## config.mk

```make
export PLATFORM = ihp-sg13g2
export DESIGN_NAME = main_run_sequencer
export DESIGN_NICKNAME = d
export VERILOG_FILES = /design/src/rtl/main_seq_pkg.sv /design/src/rtl/seq_cycle_counter.sv /design/src/rtl/main_run_sequencer.sv
export SDC_FILE = /design/constraint.sdc
export NUM_CORES = 1
export LEC_CHECK = 0
export BUFFER_PORTS_ARGS = -buffer_cell sg13g2_buf_2
export CORE_MARGIN = 17
export CORE_UTILIZATION = 30
export CTS_CLUSTER_DIAMETER = 120
export DETAILED_ROUTE_END_ITERATION = 10
export PLACE_DENSITY = 0.64
export SYNTH_ARGS = -nofsm -noshare
export SYNTH_HDL_FRONTEND = slang
export SYNTH_HIERARCHICAL = 1
export SYNTH_SLANG_ARGS = --single-unit
```

## constraint.sdc

```tcl
create_clock -name clock -period 3.03 [get_ports clock]
set_clock_uncertainty 0.1 [all_clocks]
set_input_delay 0.1515 -clock clock [delete_from_list [all_inputs] [get_ports clock]]
set_output_delay 0.1515 -clock clock [all_outputs]
set_load 0.05 [all_outputs]
```

## src/rtl/main_seq_pkg.sv

```systemverilog
// main_seq_pkg: shared encodings for the main accelerator run sequencer
package main_seq_pkg;
    typedef enum logic [1:0] {OP_WRITE = 2'd0, OP_RUN = 2'd1, OP_READ = 2'd2, OP_BAD = 2'd3} op_e;
    typedef enum logic [1:0] {ST_OK = 2'd0, ST_TIMEOUT = 2'd1, ST_HUNG = 2'd2, ST_BADOP = 2'd3} status_e;
    typedef enum logic [2:0] {IDLE, MEM_REQ, MEM_WAIT, RUN_START, RUN_WAIT, RESP} state_e;
    localparam int NUM_CH = 2;
    localparam int CH0 = 0;
endpackage

```

## src/rtl/seq_cycle_counter.sv

```systemverilog
// seq_cycle_counter: loadable saturating up-counter with a limit compare
module seq_cycle_counter #(
    parameter int CNT_W = 32
) (
    input  logic             clock,
    input  logic             reset,
    input  logic             load,
    input  logic             inc,
    input  logic [CNT_W-1:0] load_val,
    input  logic [CNT_W-1:0] limit,
    output logic [CNT_W-1:0] count,
    output logic             at_limit
);
    always_ff @(posedge clock or negedge reset)
        if (!reset) count <= '0;
        else if (load) count <= load_val;
        else if (inc && count != '1) count <= count + CNT_W'(1);
    assign at_limit = count >= limit;
endmodule

```

## src/rtl/main_run_sequencer.sv

```systemverilog
// main_run_sequencer: command-driven write/run/read sequencer for the main accelerator
module main_run_sequencer
    import main_seq_pkg::*;
#(
    parameter int ADDR_W = 9,
    parameter int DATA_W = 64,
    parameter int SIZE_W = 7,
    parameter int CNT_W = 32,
    parameter int unsigned RUN_TIMEOUT = 200000000,
    parameter int unsigned MEM_TIMEOUT = 16,
    localparam int RSP_W = (DATA_W > CNT_W) ? DATA_W : CNT_W
) (
    input  logic                     clock,
    input  logic                     reset,
    input  logic                     cmd_valid,
    output logic                     cmd_ready,
    input  logic [1:0]               cmd_op,
    input  logic [ADDR_W-1:0]        cmd_addr,
    input  logic [DATA_W-1:0]        cmd_data,
    input  logic [SIZE_W-1:0]        cmd_size,
    output logic                     rsp_valid,
    input  logic                     rsp_ready,
    output logic [RSP_W-1:0]         rsp_data,
    output logic [1:0]               rsp_status,
    output logic                     start_port,
    input  logic                     done_port,
    output logic [NUM_CH-1:0]        S_oe_ram,
    output logic [NUM_CH-1:0]        S_we_ram,
    output logic [NUM_CH*ADDR_W-1:0] S_addr_ram,
    output logic [NUM_CH*DATA_W-1:0] S_Wdata_ram,
    output logic [NUM_CH*SIZE_W-1:0] S_data_ram_size,
    input  logic [NUM_CH*DATA_W-1:0] Sout_Rdata_ram,
    input  logic [NUM_CH-1:0]        Sout_DataRdy
);
    if (CNT_W < 64 && 64'(RUN_TIMEOUT) >= (64'd1 << CNT_W)) begin : g_bad_timeout
        $error("RUN_TIMEOUT must be below 2**CNT_W");
    end
    state_e state, state_nx;
    op_e op_q;
    logic [ADDR_W-1:0] addr_q;
    logic [DATA_W-1:0] data_q;
    logic [SIZE_W-1:0] size_q;
    logic hung;
    logic mem_req;
    logic [CNT_W-1:0] count;
    logic at_limit;
    logic rdy;
    logic unused_in;
    assign unused_in = ^{Sout_Rdata_ram[NUM_CH*DATA_W-1:DATA_W], Sout_DataRdy[NUM_CH-1:1]};
    assign rdy = Sout_DataRdy[CH0];
    always_comb begin
        state_nx = state;
        case (state)
            IDLE:      if (cmd_valid) state_nx = (hung || cmd_op == OP_BAD) ? RESP : (cmd_op == OP_RUN) ? RUN_START : MEM_REQ;
            MEM_REQ:   state_nx = MEM_WAIT;
            MEM_WAIT:  if (rdy || at_limit) state_nx = RESP;
            RUN_START: state_nx = RUN_WAIT;
            RUN_WAIT:  if (done_port || at_limit) state_nx = RESP;
            RESP:      if (rsp_ready) state_nx = IDLE;
            default:   state_nx = IDLE;
        endcase
    end
    always_ff @(posedge clock or negedge reset)
        if (!reset) state <= IDLE;
        else state <= state_nx;
    // Response registers are written on every wait cycle; the value on the exit cycle is what RESP holds.
    always_ff @(posedge clock or negedge reset)
        if (!reset) begin
            hung <= 1'b0;
            op_q <= OP_WRITE;
            addr_q <= '0;
            data_q <= '0;
            size_q <= '0;
            rsp_data <= '0;
            rsp_status <= ST_OK;
        end else begin
            if (state == IDLE && cmd_valid) begin
                op_q <= op_e'(cmd_op);
                addr_q <= cmd_addr;
                data_q <= cmd_data;
                size_q <= cmd_size;
                if (hung || cmd_op == OP_BAD) begin
                    rsp_data <= '0;
                    rsp_status <= hung ? ST_HUNG : ST_BADOP;
                end
            end
            if (state == MEM_WAIT) begin
                rsp_data <= (rdy && op_q == OP_READ) ? RSP_W'(Sout_Rdata_ram[DATA_W-1:0]) : '0;
                rsp_status <= rdy ? ST_OK : ST_TIMEOUT;
            end
            if (state == RUN_WAIT) begin
                rsp_data <= done_port ? RSP_W'(count + CNT_W'(1)) : RSP_W'(RUN_TIMEOUT);
                rsp_status <= done_port ? ST_OK : ST_TIMEOUT;
                hung <= hung | (!done_port & at_limit);
            end
        end
    // The counter holds completed cycles, so the run limit sits one below RUN_TIMEOUT.
    seq_cycle_counter #(.CNT_W(CNT_W)) u_cnt (
        .clock,
        .reset,
        .load(state == MEM_REQ || state == RUN_START),
        .inc(state == MEM_WAIT || state == RUN_WAIT),
        .load_val(CNT_W'(1)),
        .limit(state == RUN_WAIT ? CNT_W'(RUN_TIMEOUT - 1) : CNT_W'(MEM_TIMEOUT)),
        .count,
        .at_limit
    );
    assign mem_req = state == MEM_REQ;
    assign cmd_ready = state == IDLE;
    assign rsp_valid = state == RESP;
    assign start_port = state == RUN_START;
    assign S_we_ram = NUM_CH'(mem_req && op_q == OP_WRITE);
    assign S_oe_ram = NUM_CH'(mem_req && op_q == OP_READ);
    assign S_addr_ram = mem_req ? (NUM_CH*ADDR_W)'(addr_q) : '0;
    assign S_Wdata_ram = mem_req ? (NUM_CH*DATA_W)'(data_q) : '0;
    assign S_data_ram_size = mem_req ? (NUM_CH*SIZE_W)'(size_q) : '0;
endmodule
```

## ihp-sg13g2_excerpts/config.mk

```make
# Excerpt of ihp-sg13g2/config.mk
# A value set with ?= is a default, which the design's own settings replace.
export DONT_USE_CELLS += \
sg13g2_lgcp_1 \
sg13g2_sighold \
sg13g2_slgcp_1 \
sg13g2_dfrbp_2
export IO_PLACER_V ?= Metal2
export IO_PLACER_H ?= Metal3
export CORE_MARGIN ?= 17.5
export PLACE_DENSITY ?= 0.65
export MIN_ROUTING_LAYER    ?= Metal2
export MAX_ROUTING_LAYER    ?= Metal5
```

## ihp-sg13g2_excerpts/tech.lef

```lef
# Excerpt of ihp-sg13g2/lef/sg13g2_tech.lef
LAYER Metal2
  TYPE ROUTING ;
  DIRECTION VERTICAL ;
  PITCH 0.48 ;
  WIDTH 0.20 ;
END Metal2
LAYER Metal3
  TYPE ROUTING ;
  DIRECTION HORIZONTAL ;
  PITCH 0.42 ;
  WIDTH 0.20 ;
END Metal3
LAYER Metal4
  TYPE ROUTING ;
  DIRECTION VERTICAL ;
  PITCH 0.48 ;
  WIDTH 0.20 ;
END Metal4
LAYER Metal5
  TYPE ROUTING ;
  DIRECTION HORIZONTAL ;
  PITCH 0.42 ;
  WIDTH 0.20 ;
END Metal5
# Excerpt of ihp-sg13g2/lef/sg13g2_stdcell.lef
SITE CoreSite
  CLASS CORE ;
  SIZE 0.48 BY 3.78 ;
END CoreSite
```

## ihp-sg13g2_excerpts/setRC.tcl

```tcl
# Excerpt of ihp-sg13g2/setRC.tcl
# Resistance in kohm and capacitance in pF, per um of wire. Final timing uses extracted values instead.
set_layer_rc -layer Metal2 -resistance 2.53519E-03 -capacitance 1.69121E-04
set_layer_rc -layer Metal3 -resistance 1.54329E-03 -capacitance 1.82832E-04
set_layer_rc -layer Metal4 -resistance 6.31424E-04 -capacitance 1.66454E-04
set_layer_rc -layer Metal5 -resistance 6.84051E-04 -capacitance 8.57431E-05
set_wire_rc -signal -resistance 2.07259E-03 -capacitance 1.73072E-04
set_wire_rc -clock -resistance 2.48603E-03 -capacitance 1.44812E-04
```

## ihp-sg13g2_excerpts/cells.lib

```liberty
/* Excerpt of the cell library that the flow read, with its values unchanged. It holds, for a
   selection of cell families, the type with the most instances after synthesis (run 1). It also
   covers part of the worst setup path after synthesis (run 1). Delay tables are given for some arcs
   of that path. Where several tables fit an arc's edges, the slowest sets its delay; tables that
   set no delay on this path are left out. Everything else is left out. */
/* ihp-sg13g2/lib/sg13g2_stdcell_typ_1p20V_25C.lib */
library (sg13g2_stdcell_typ_1p20V_25C) {
  delay_model : table_lookup;
  capacitive_load_unit (1,pf);
  leakage_power_unit : "1pW";
  time_unit : "1ns";
  voltage_unit : "1V";
  input_threshold_pct_fall : 50;
  input_threshold_pct_rise : 50;
  nom_temperature : 25;
  nom_voltage : 1.2;
  output_threshold_pct_fall : 50;
  output_threshold_pct_rise : 50;
  slew_lower_threshold_pct_fall : 20;
  slew_lower_threshold_pct_rise : 20;
  slew_upper_threshold_pct_fall : 80;
  slew_upper_threshold_pct_rise : 80;
  operating_conditions (sg13g2_stdcell_typ_1p20V_25C) {
    process : 1;
    temperature : 25;
    voltage : 1.2;
  }
  lu_table_template (TIMING_DELAY_7x7ds1) {
    variable_1 : input_net_transition;
    variable_2 : total_output_net_capacitance;
  }
  cell (sg13g2_a21o_1) {
    area : 12.7008;
    pin (X) {
      direction : "output";
      function : "((A1*A2)+B1)";
      timing () {
        related_pin : "A2";
        timing_sense : positive_unate;
        timing_type : combinational;
        when : "!B1";
        cell_rise (TIMING_DELAY_7x7ds1) {
          index_1 ("0.0186, 0.0966, 0.174, 0.3294, 0.6408, 1.263, 2.5074");
          index_2 ("0.001, 0.0234, 0.039, 0.0648, 0.108, 0.18, 0.3");
          values ( \
            "0.0846909, 0.155278, 0.199183, 0.271057, 0.390935, 0.59023, 0.922085", \
            "0.117911, 0.188922, 0.232824, 0.304773, 0.424575, 0.62442, 0.95584", \
            "0.142171, 0.214277, 0.258252, 0.330322, 0.450171, 0.649512, 0.981379", \
            "0.17877, 0.252846, 0.296815, 0.3688, 0.488619, 0.687889, 1.01985", \
            "0.232075, 0.311295, 0.355585, 0.427341, 0.546953, 0.74658, 1.07855", \
            "0.304253, 0.394796, 0.439326, 0.510855, 0.629981, 0.829792, 1.16153", \
            "0.400099, 0.509819, 0.556676, 0.629451, 0.749362, 0.949057, 1.28164" \
          );
        }
      }
    }
    pin (A1) {
      direction : "input";
      capacitance : 0.00271758;
    }
    pin (A2) {
      direction : "input";
      capacitance : 0.00280734;
    }
    pin (B1) {
      direction : "input";
      capacitance : 0.00263163;
    }
  }
  cell (sg13g2_and2_1) {
    area : 9.072;
    cell_leakage_power : 137.61;
    pin (X) {
      direction : "output";
      function : "(A*B)";
    }
    pin (A) {
      direction : "input";
      capacitance : 0.00254256;
    }
    pin (B) {
      direction : "input";
      capacitance : 0.00253612;
    }
  }
  cell (sg13g2_buf_1) {
    area : 7.2576;
    cell_leakage_power : 110.317;
    pin (X) {
      direction : "output";
      function : "A";
    }
    pin (A) {
      direction : "input";
      capacitance : 0.00226339;
    }
  }
  cell (sg13g2_dfrbpq_1) {
    area : 48.9888;
    cell_leakage_power : 510.516;
    pin (Q) {
      direction : "output";
      function : "IQ";
    }
    pin (CLK) {
      direction : "input";
      capacitance : 0.00276968;
    }
    pin (D) {
      direction : "input";
      capacitance : 0.00141962;
    }
    pin (RESET_B) {
      direction : "input";
      capacitance : 0.00508666;
    }
    ff (IQ,IQN) {
      clear : "RESET_B'";
      clocked_on : "CLK";
      next_state : "D";
    }
  }
  cell (sg13g2_inv_1) {
    area : 5.4432;
    cell_leakage_power : 63.0032;
    pin (Y) {
      direction : "output";
      function : "!(A)";
    }
    pin (A) {
      direction : "input";
      capacitance : 0.00286745;
    }
  }
  cell (sg13g2_mux2_1) {
    area : 18.144;
    cell_leakage_power : 246.339;
    pin (X) {
      direction : "output";
      function : "(!S*A0)+(S*A1)";
    }
    pin (A0) {
      direction : "input";
      capacitance : 0.00278055;
    }
    pin (A1) {
      direction : "input";
      capacitance : 0.00288461;
    }
    pin (S) {
      direction : "input";
      capacitance : 0.00505031;
    }
  }
  cell (sg13g2_nor2_1) {
    area : 7.2576;
    pin (Y) {
      direction : "output";
      function : "!(A+B)";
      timing () {
        related_pin : "A";
        timing_sense : negative_unate;
        timing_type : combinational;
        cell_rise (TIMING_DELAY_7x7ds1) {
          index_1 ("0.0186, 0.0966, 0.174, 0.3294, 0.6408, 1.263, 2.5074");
          index_2 ("0.001, 0.0234, 0.039, 0.0648, 0.108, 0.18, 0.3");
          values ( \
            "0.0419479, 0.172917, 0.262696, 0.410879, 0.65908, 1.07259, 1.76256", \
            "0.0656106, 0.20404, 0.294121, 0.442904, 0.691418, 1.10509, 1.79543", \
            "0.078468, 0.231196, 0.322426, 0.471306, 0.720053, 1.13415, 1.82326", \
            "0.0942048, 0.278964, 0.376611, 0.528871, 0.778382, 1.19248, 1.88214", \
            "0.113173, 0.354733, 0.468592, 0.635964, 0.89528, 1.31255, 2.0027", \
            "0.138483, 0.462657, 0.607311, 0.806095, 1.09842, 1.54006, 2.23976", \
            "0.171975, 0.607649, 0.801928, 1.06065, 1.41535, 1.92632, 2.68189" \
          );
        }
      }
    }
    pin (A) {
      direction : "input";
      capacitance : 0.00304068;
    }
    pin (B) {
      direction : "input";
      capacitance : 0.00291906;
    }
  }
}
```

# [Word level (Yosys, flattened, before mapping)]
# Index checks and enable logic that the tools add are counted.
[word_totals] regBits=184 in_bits=217 output_inout_bits=233 elab_cells=71
[op_classes] add_sub_neg=2 order_cmp=1 eq_ne=13 mux=26 n_bitwise=2 n_reduce_logical=18
[op_table] operator="$mux W64" n=6
[op_table] operator="$mux W32" n=2
[op_table] operator="$add A32 B1 Y33 const B" n=1
[op_table] operator="$mux W33" n=1
[op_table] operator="$add A32 B1 Y32 const B" n=1
[op_table] operator="$ge A32 B28 Y1" n=1
[op_table] operator="$ne A32 B32 Y1 const B" n=1
[op_table] operator="$mux W28" n=1
[op_table] operator="$pmux W3 S6" n=1
[op_table] operator="$mux W3" n=5
[op_table] operator="$mux W2" n=5
[op_table] operator="$mux W9" n=1
[op_table] operator="$mux W7" n=1
[op_table] operator="$eq A3 B2 Y1 const B" n=2
[op_table] operator="$eq A3 B3 Y1 const B" n=2
[op_table] operator="$ne A2 B2 Y1 const B" n=3
[op_table] operator="$reduce_bool A3 Y1" n=2
[op_table] operator="$logic_and A1 B1 Y1" n=5
[op_table] operator="$logic_or A1 B1 Y1" n=5
[op_table] operator="$eq A2 B2 Y1 const B" n=2
[op_table] operator="$reduce_and A4 Y1" n=1
[op_table] operator="$eq A3 B1 Y1 const B" n=1
[op_table] operator="$logic_not A3 Y1" n=1
[op_table] operator="$mux W1" n=3
[op_table] operator="other kinds (8)" n=8

# [Longest topological paths before layout]
# Gate-level depths: netlist (run 1).
[depth] word_depth=6 depth_mapped=14 depth_no_buf=12

# [By module]
# Netlist (run 1), hierarchy kept.
[by_module_without_submodules] mod="main_run_sequencer" instances=1 cells_each=773 area_each_um2=13817.8
[by_module_without_submodules] mod="seq_cycle_counter" instances=1 cells_each=334 area_each_um2=4532.1

# [Worst setup path before layout (run 1)]
# OpenSTA, ideal clock, no wires.
[synth_path] kind="reg2reg" startpoint="register state[2]" endpoint="register state[1]" setup_time_ps=117 arrival_time_ps=1921 required_time_ps=2813 setup_slack_ps=892 stages_incl_launch_ff=15 n_path_buf=2 synth_period_minus_slack_ps=2138 cell_sequence="dfrbpq_1 -> buf_8 -> nor2b_1 -> nand2_2 -> inv_1 -> buf_2 -> nand2b_1 -> nand3_1 -> a221oi_1 -> a21oi_1 -> nand4_1 -> a221oi_1 -> or4_1 -> nor2_1 -> a21o_1"
[synth_between] elab_chain_cells=6 word_cells_on_any_way=16 cone_classes="1 x order compare; 9 x eq/ne; 2 x mux; 4 x reduce/logical"
[synth_rtl] element="start: declaration" line="main_run_sequencer.sv:38" source="state_e state, state_nx;"
[synth_rtl] element="start signal: assignment" line="main_run_sequencer.sv:65" source="else state <= state_nx;"
[synth_rtl] element="$eq A3 B3 Y1 *" line="main_run_sequencer.sv:104" source=".limit(state == RUN_WAIT ? CNT_W'(RUN_TIMEOUT - 1) : CNT_W'(MEM_TIMEOUT)),"
[synth_rtl] element="$mux W28 *" line="main_run_sequencer.sv:104"
[synth_rtl] element="$ge A32 B28 Y1 *" line="seq_cycle_counter.sv:18" source="assign at_limit = count >= limit;"
[synth_rtl] element="named net at_limit" line="main_run_sequencer.sv:46" source="logic at_limit;"
[synth_rtl] element="$logic_or A1 B1 Y1, on equally long branches" line="main_run_sequencer.sv:58, main_run_sequencer.sv:56"
[synth_rtl] element="$ne A2 B2 Y1 (no line)"
[synth_rtl] element="$reduce_and A4 Y1 (no line) *"
# The timed path passes the listed nets; every way through them passes the cells marked *.
# A chain may end at the register's enable or synchronous reset.

# [Worst setup path in the final report (run 1)]
# Same ends and word-level chain as after synthesis.

# [The excerpt's cells in the synthesized netlist (run 1)]
[synth_cell_usage] cell_type="dfrbpq_1" n=184 area_um2=9013.9
[synth_cell_usage] cell_type="buf_1" n=120 area_um2=870.9
[synth_cell_usage] cell_type="and2_1" n=102 area_um2=925.3
[synth_cell_usage] cell_type="mux2_1" n=83 area_um2=1506.0
[synth_cell_usage] cell_type="inv_1" n=79 area_um2=430.0
[synth_cell_usage] cell_type="nor2_1" n=28 area_um2=203.2
[synth_cell_usage] cell_type="a21o_1" n=8 area_um2=101.6
[synth_cell_usage] cell_type="other types (30)" n=503 area_um2=5299.0
[synth_cell_usage] cell_type="all cells" n=1107 area_um2=18349.9

# [Cell delays on the worst setup path before layout (run 1)]
# OpenSTA, ideal clock, no wires.
[synth_path_start] kind="reg2reg" launch_clk_at_ns=0.0000
[synth_arcs] cell_type="dfrbpq_1" pins="CLK->Q" edges="rise->rise" input_transition_ns=0.0000 load_pF=0.0145 arc_delay_ns=0.1865 out_arrival_ns=0.1865
[synth_arcs] cell_type="buf_8" pins="A->X" edges="rise->rise" input_transition_ns=0.0688 load_pF=0.0287 arc_delay_ns=0.0912 out_arrival_ns=0.2776
[synth_arcs] cell_type="nor2b_1" pins="B_N->Y" edges="rise->rise" input_transition_ns=0.0300 load_pF=0.0122 arc_delay_ns=0.1422 out_arrival_ns=0.4198
[synth_arcs] cell_type="nand2_2" pins="B->Y" edges="rise->fall" input_transition_ns=0.1220 load_pF=0.0176 arc_delay_ns=0.1048 out_arrival_ns=0.5246
[synth_arcs] cell_type="inv_1" pins="A->Y" edges="fall->rise" input_transition_ns=0.0784 load_pF=0.0065 arc_delay_ns=0.0556 out_arrival_ns=0.5802
[synth_arcs] cell_type="buf_2" pins="A->X" edges="rise->rise" input_transition_ns=0.0458 load_pF=0.1672 arc_delay_ns=0.3077 out_arrival_ns=0.8879
[synth_arcs] cell_type="nand2b_1" pins="A_N->Y" edges="rise->rise" input_transition_ns=0.3475 load_pF=0.0093 arc_delay_ns=0.1642 out_arrival_ns=1.0521
[synth_arcs] cell_type="nand3_1" pins="C->Y" edges="rise->fall" input_transition_ns=0.0615 load_pF=0.0029 arc_delay_ns=0.0832 out_arrival_ns=1.1353
[synth_arcs] cell_type="a221oi_1" pins="B1->Y" edges="fall->rise" input_transition_ns=0.1011 load_pF=0.0030 arc_delay_ns=0.1410 out_arrival_ns=1.2763
[synth_arcs] cell_type="a21oi_1" pins="B1->Y" edges="rise->fall" input_transition_ns=0.1082 load_pF=0.0058 arc_delay_ns=0.0628 out_arrival_ns=1.3391
[synth_arcs] cell_type="nand4_1" pins="B->Y" edges="fall->rise" input_transition_ns=0.1072 load_pF=0.0029 arc_delay_ns=0.0691 out_arrival_ns=1.4082
[synth_arcs] cell_type="a221oi_1" pins="A1->Y" edges="rise->fall" input_transition_ns=0.0494 load_pF=0.0026 arc_delay_ns=0.0728 out_arrival_ns=1.4809
[synth_arcs] cell_type="or4_1" pins="A->X" edges="fall->fall" input_transition_ns=0.0674 load_pF=0.0058 arc_delay_ns=0.2213 out_arrival_ns=1.7022
[synth_arcs] cell_type="nor2_1" pins="A->Y" edges="fall->rise" input_transition_ns=0.0510 load_pF=0.0090 arc_delay_ns=0.0994 out_arrival_ns=1.8017
[synth_arcs] cell_type="a21o_1" pins="A2->X" edges="rise->rise" input_transition_ns=0.0977 load_pF=0.0014 arc_delay_ns=0.1196 out_arrival_ns=1.9212
[synth_capture] arrival_time_ns=1.9212 required_time_ns=2.8128 setup_slack_ns=0.8915

==> summary.md, run 1 <==
| Metric | Value |
|---|---|
| Diode count | `0` |
| Startpoint types | `flop` |
| Critical Path AT | `between 2 and 3 ns` |
| Maximum number of pins on one net before global-route repair | `17` |
| Initial DRC count | `just over 700` |
| Initial Util | `a little under a third` |
| Die Y | `roughly 280 um` |
| DRT Wirelength | `53800 um` |
| Hold depth | `3` |
| Number of global-route vias before repair | `9871` |
| Metal3 WL | `around 23000 um` |
| Clk Tree Root Cell | `buf_8` |
| TritonCTS Buffers | `49` |
| Power Dens Cells | `between 400 and 500 nW/um^2` |
| Clock Sinks | `between 150 and 200` |
| Status | `finished with violations` |
| Slowest CP cell | `dfrbpq_1` |
| Most area-consuming cells after synthesis | `dfrbpq_1 49%, mux2_1 8.2%, and2_1 5.0%` |
| CP top delay family | `simple AND/OR/NAND/NOR gates` |
| Slew Limit Headroom | `73.7%` |
| Fin. Hold Viols | `1` |
| Nets@finish | `roughly 2000` |
| Synthesized flop and latch total | `184` |
| Worst Path Required | `roughly 3.2 ns` |
| Synth top area share | `roughly half` |
| Largest stage delay, worst path | `between 0.2 and 0.3 ns` |
| Commonest non-fill, non-tap cells in the layout | `304 x buf_2, 184 x dfrbpq_1, 147 x dlygate4sd3_1` |
| Crit path buf inv count | `3` |
| Synth unique cells | `37` |
| Post-route ant nets | `0` |
| RSZ-0062 raised after global routing | `false` |
| Grt total ovfl | `0` |
| Reg2reg path depth | `13` |
| Overall routing resource usage | `under 10%` |
| Violated checks | `negative hold slack, max-fanout violations` |
| Post-synth top flop | `dfrbpq_1` |
| RePlAce Congestion | `approximately 0.62` |
| Most common cell after layout, fill and taps aside | `buf_2` |
| WL Metal2 | `roughly 28000 um` |
| Metal4 wire length | `~2800 um` |
| Worst Setup Path Type | `flop to flop` |
| Initial antenna violation count | `0` |
| Crit path max fanout | `8` |
| Max VDD drop | `about 0.0067 V` |
| Die X | `approximately 280 um` |
| Vias per inst | `just under 6` |
| Port buffer count | `approximately 300` |
| Max Used Layer | `Metal5` |
| Register area share after synthesis | `around half` |
| Setup TNS | `0 ns` |
| First-pass GRT wire length | `~77000 um` |
| Final setup fails | `0` |
| Setup WS post-layout | `around 0.47 ns` |
| Total die area | `79100 um^2` |
| Vias | `10000` |
| Layout area overhead | `40.8%` |
| CTS H-tree lvls | `5` |
| Max-fanout violation count | `1` |
| Drt wl/cell | `between 30 and 40 um` |
| Drt pass-1 iters | `5` |
| Hold Crit Start | `Sout_Rdata_ram[19]` |
| Max-slew violation count | `0` |
| Synth Warn # | `4` |
| Cell count after synthesis | `1107` |
| Dpl hpwl | `~40000 um` |
| Row count | `64` |
| Tmin final | `around 2.6 ns` |
| Capturing element type of the critical path | `flop` |
| Max Buffers Root-to-Sink | `3` |
| FMAX | `a little under 0.4 GHz` |
| DRC | `0` |
| Setup bufs post-CTS | `0` |
| Hold endpoint | `rsp_data[19]$_DFFE_PN0P_` |
| Cells after DPL | `1536` |
| Tapcell count | `0` |
| FF-to-FF End | `state[1]$_DFFE_PN0P_` |
| Avg Cell Area, Syn | `16.6 um^2` |
| FILL cells | `3466` |
| Total of max-cap violations | `0` |
| Least-Margin Pin Slew | `~0.66 ns` |
| Final worst path period share | `between 80 and 90%` |
| Worst-skew pair later-pin latency | `about 0.38 ns` |
| Crit-path cells | `nor2b_1 > nand2_2 > inv_1 > buf_1 > buf_1 > xor2_1 > nor3_1 > and4_1 > nand4_1 > a221oi_1 > or4_1 > nor2_1 > a21o_1` |
| Hold/Removal Path Class | `input port to flop` |
| Crit Reg-Reg Startpoint | `state[2]$_DFFE_PN0P_` |
| Setup WS pre-CTS | `~0.52 ns` |
| Fraction of layout cells with a size suffix above 1 | `between 20% and 30%` |
| Setup slack, reg-to-reg | `~0.47 ns` |
| Post-Route Utilization | `a little over two fifths` |
| Reg clk slew, reported paths | `approximately 0.03 ns` |
| Area leader, netlist | `dfrbpq_1` |
| Most frequent CP cell | `buf_1` |
| Post-Syn Area | `18400 um^2` |
| Final hold slack | `-0.0131 ns` |
| CTS tree | `done` |
| Pleak | `2.32 uW` |
| Core box area | `about 60000 um^2` |
| Num ports | `450` |
| Post-route insts no fill | `1740` |
==> area by class of cell <==
class | instances | area, um^2 | share of cell area (%)
flip-flops and latches | 184 | 9010 | 34.9
clock inverters | 8 | 43.5 | 0.168
inverters | 79 | 430 | 1.66
repair buffers | 577 | 6070 | 23.5
multi-input cells | 701 | 7750 | 30.0
clock buffers | 49 | 1500 | 5.82
tie cells | 142 | 1030 | 3.99
==> cells by family after synthesis <==
logic type	Yosys count	synth area share, %
other cells	2	0.0791
mux	83	8.21
xor+xnor	61	4.83
flops	184	49.1
compound gates	187	10.5
simple gates	370	18.7
buf+inv	220	8.56
==> metal layers <==
layer,global-route usage [%],up-vias
Metal5,0,-
Metal4,0.903,4
Metal3,13.2,331
Metal2,21.2,4710
Metal1,-,4984
==> how the worst max path moves through the flow <==
stage | from | to | slack, ns | cells after the start
final | state[2]$_DFFE_PN0P_ | state[1]$_DFFE_PN0P_ | 0.47 | 13
after global routing | state[2]$_DFFE_PN0P_ | state[1]$_DFFE_PN0P_ | 0.28 | 13
after CTS | state[2]$_DFFE_PN0P_ | state[1]$_DFFE_PN0P_ | 0.48 | 13
after detailed placement | state[2]$_DFFE_PN0P_ | state[1]$_DFFE_PN0P_ | 0.52 | 13
after global placement | state[2]$_DFFE_PN0P_ | state[1]$_DFFE_PN0P_ | 0.54 | 13
after floorplan | state[2]$_DFFE_PN0P_ | state[1]$_DFFE_PN0P_ | 0.89 | 14
==> flip-flops by register name (all words and copies together), names as in the netlist <==
signal,flops
addr_q,9
data_q,64
hung,1
op_q,2
rsp_data,64
rsp_status,2
size_q,7
state,3
u_cnt/count,32
==> stage by stage <==
| step | total power [uW] | hold slack [ns] | area, um^2 |
|---|---|---|---|
| 5_1_grt | 12600 | 0.00170 | 25800 |
| 3_3_place_gp | 9430 | 0.182 | 21900 |
| 2_1_floorplan | 8210 | 0.149 | 19400 |
| 6_report | 12100 | -0.0131 | 25800 |
| 4_1_cts | 12000 | 0.00198 | 25800 |
| 3_5_place_dp | 9490 | 0.185 | 21900 |
==> cells in the mapped netlist, types with 8 or more instances <==
cell type	instances
nand2b_1	27
a21oi_1	29
nand4_1	37
mux2_1	83
dfrbpq_1	184
xor2_1	34
nand2_1	63
buf_1	120
nor3_1	16
inv_1	79
a21o_1	8
nor2_1	28
o21ai_1	66
a22oi_1	72
and2_1	102
a221oi_1	12
nand3_1	33
buf_2	13
nor2b_1	23
xnor2_1	27
==> tightest hold or removal path, cell delays in order <==
cell	delay (ns)
buf_2	0.07
a221oi_1	0.08
a22oi_1	0.09
==> report_power, final <==
| part | internal [uW] | switching (uW) |
|---|---|---|
| Clock | 1580 | 785 |
| Sequential | 4710 | 486 |
| Combinational | 1690 | 2810 |
==> timing repair <==
action | CTS | global route
hold buffers | 147 | 0
setup endpoints to repair | 0 | 0
gates resized for setup | 0 | 0
hold endpoints to repair | 151 | 0
(Power assumes the default switching activity.)
==> inputs of run 2 (changes only) <==
PLACE_DENSITY = 0.66   (was 0.64)
clock period = 2.3 ns   (was 3.03 ns; I/O delays follow)
==> run 2 against run 1 <==
  * The run ends with max-fanout violations unresolved
  * Global-route usage grew 0.19 points
  * Sequential cell count did not move
  * Largest power group unchanged
  * Via count is 2.9% higher
  * Sequential share of layout area is 0.40 points lower
  * Total power grew 34%
  * Combinational power is 36% higher
  * Critical path depth is 2 lower
  * Sequential power up 33%
  * Hold slack gained 0.093 ns
  * Critical path type unchanged
  * Register-to-register slack got worse by 0.30 ns
==> summary.md, run 2 (synthesis results as in run 1) <==
| Metric | Value |
|---|---|
| RePlAce Congestion | `just over 0.6` |
| Setup slack, reg-to-reg | `between 0.15 and 0.2 ns` |
| DRC | `0` |
| Most common cell after layout, fill and taps aside | `buf_2` |
| Least-Margin Pin Slew | `between 0.5 and 0.6 ns` |
| Crit Reg-Reg Startpoint | `state[1]$_DFFE_PN0P_` |
| Crit path max fanout | `6` |
| Tmin final | `2.13 ns` |
| Final setup fails | `0` |
| DRT Wirelength | `between 50000 and 60000 um` |
| Initial Util | `a little under a third` |
| Die Y | `roughly 280 um` |
| Largest stage delay, worst path | `0.24 ns` |
| Nets@finish | `roughly 2000` |
| Final worst path period share | `92.5%` |
| Setup bufs post-CTS | `0` |
| Initial antenna violation count | `0` |
| Maximum number of pins on one net before global-route repair | `17` |
| Clk Tree Root Cell | `buf_8` |
| Vias per inst | `about 5.8` |
| Drt pass-1 iters | `5` |
| Commonest non-fill, non-tap cells in the layout | `321 x buf_2, 184 x dfrbpq_1, 152 x dlygate4sd3_1` |
| Vias | `slightly above 10000` |
| Worst Path Required | `~2.4 ns` |
| Reg2reg path depth | `11` |
| Status | `finished with violations` |
| Worst-skew pair later-pin latency | `0.39 ns` |
| Hold/Removal Path Class | `input port to flop` |
| Total of max-cap violations | `0` |
| RSZ-0062 raised after global routing | `false` |
| Hold endpoint | `rsp_data[25]$_DFFE_PN0P_` |
| Dpl hpwl | `a little over 40000 um` |
| FMAX | `approximately 0.47 GHz` |
| Slew Limit Headroom | `78.8%` |
| Overall power | `approximately 16000 uW` |
| First-pass GRT wire length | `79400 um` |
| FF-to-FF End | `u_cnt/count[26]$_DFFE_PN0P_` |
| Post-route ant nets | `0` |
| Setup TNS | `0 ns` |
| Violated checks | `max-fanout violations` |
| CP top delay family | `simple AND/OR/NAND/NOR gates` |
| Reg clk slew, reported paths | `around 0.03 ns` |
| Most frequent CP cell | `nand4_1` |
| Initial DRC count | `just over 800` |
| Tapcell count | `0` |
| Critical Path AT | `roughly 2.3 ns` |
| Max VDD drop | `0.0126 V` |
| Total die area | `roughly 79000 um^2` |
| Hold depth | `4` |
| Worst Setup Path Type | `flop to flop` |
| Max Buffers Root-to-Sink | `3` |
| Layout area overhead | `42.5%` |
| Max-slew violation count | `0` |
| Slowest CP cell | `nand4_1` |
| Row count | `64` |
| Pleak | `2.31 uW` |
| Largest regs | `data_q (64), rsp_data (64), u_cnt/count (32)` |
| Fraction of layout cells with a size suffix above 1 | `approximately 22%` |
| Port buffer count | `about 300` |
| Number of global-route vias before repair | `10100` |
| CTS H-tree lvls | `5` |
| CTS tree | `done` |
| Fin. Hold Viols | `0` |
| Power Dens Cells | `approximately 600 nW/um^2` |
| Overall routing resource usage | `8.78%` |
| Grt total ovfl | `0` |
| Capturing element type of the critical path | `flop` |
| Max-fanout violation count | `1` |
| Hold Crit Start | `Sout_Rdata_ram[25]` |
| Crit path buf inv count | `2` |
| Num ports | `450` |
| Core box area | `just under 60000 um^2` |
| Drt wl/cell | `roughly 31 um` |
| Clock Sinks | `184` |
| Diode count | `0` |
| TritonCTS Buffers | `about 50` |
| Startpoint types | `flop` |
| Die X | `281 um` |
| Crit-path cells | `buf_1 > nand2b_1 > a21o_1 > inv_1 > and2_2 > nand4_1 > nor4_2 > and2_1 > nand4_1 > xor2_1 > o21ai_1` |
## run 2: cell count changes in the layout (fill, tap and decap cells not counted)
cell | previous run | this run
buf_1 | 126 | 129
buf_2 | 304 | 321
buf_4 | 0 | 1
buf_8 | 33 | 34
dlygate4sd3_1 | 147 | 152
inv_1 | 87 | 86
inv_2 | 0 | 1
nor2b_1 | 23 | 22
nor2b_2 | 0 | 1
## run 2: timing repair
action | 4_1_cts | 5_1_grt
endpoints found under the setup margin | 0 | 4
hold buffers | 151 | 1
hold endpoints to repair | 150 | 9
resized for setup | 0 | 3
## run 2: through the flow
stage               hold slack [ns]  worst slack (ns)  cells  instance area [um^2]  util [%]
floorplan                     0.112             0.162   1247                 19400         -
global placement              0.181             0.134   1557                 22100      37.0
detailed placement            0.186            0.0410   1558                 22100      37.0
CTS                          0.0212            0.0250   1766                 26100      43.8
global route                 0.0600          0.000586   1767                 26100      43.8
finish                       0.0802             0.174   1767                 26100      43.8
## run 2: area by class of cell
type | instances | area, um^2
clock inverters | 8 | 43.5
inverters | 79 | 432
clock buffers | 49 | 1500
flip-flops and latches | 184 | 9010
repair buffers | 604 | 6370
tie cells | 142 | 1030
fillers | 3469 | 33500
multi-input cells | 701 | 7760
## run 2: report_power, final
group,internal [uW],switching (uW)
sequential,6200,686
combinational,2360,3780
clock,2080,1040
total,10600,5500
## run 2: worst max-delay path by stage
| stage | from | end | slack (ns) | cells after the start |
|---|---|---|---|---|
| after floorplan | state[2]$_DFFE_PN0P_ | state[1]$_DFFE_PN0P_ | 0.16 | 14 |
| after global placement | state[2]$_DFFE_PN0P_ | state[1]$_DFFE_PN0P_ | 0.13 | 13 |
| after detailed placement | state[2]$_DFFE_PN0P_ | state[1]$_DFFE_PN0P_ | 0.04 | 14 |
| after CTS | state[2]$_DFFE_PN0P_ | state[1]$_DFFE_PN0P_ | 0.03 | 14 |
| after global routing | state[1]$_DFFE_PN0P_ | u_cnt/count[26]$_DFFE_PN0P_ | 0.0006 | 11 |
| final | state[1]$_DFFE_PN0P_ | u_cnt/count[26]$_DFFE_PN0P_ | 0.17 | 11 |
## run 2: worst min-delay path, cell delays in order
cell and delay (ns):
buf_2 0.07, a221oi_1 0.13, nand3b_1 0.07, and3_1 0.10
## run 2: metal layers
metal / up-vias / global-route usage (%) / routed length (um)
Metal2: 4839 / 22.2 / 28500
Metal4: 12 / 0.838 / 3190
Metal3: 426 / 13.1 / 23400
Metal1: 5038 / - / -
Metal5: - / 0.0215 / 118
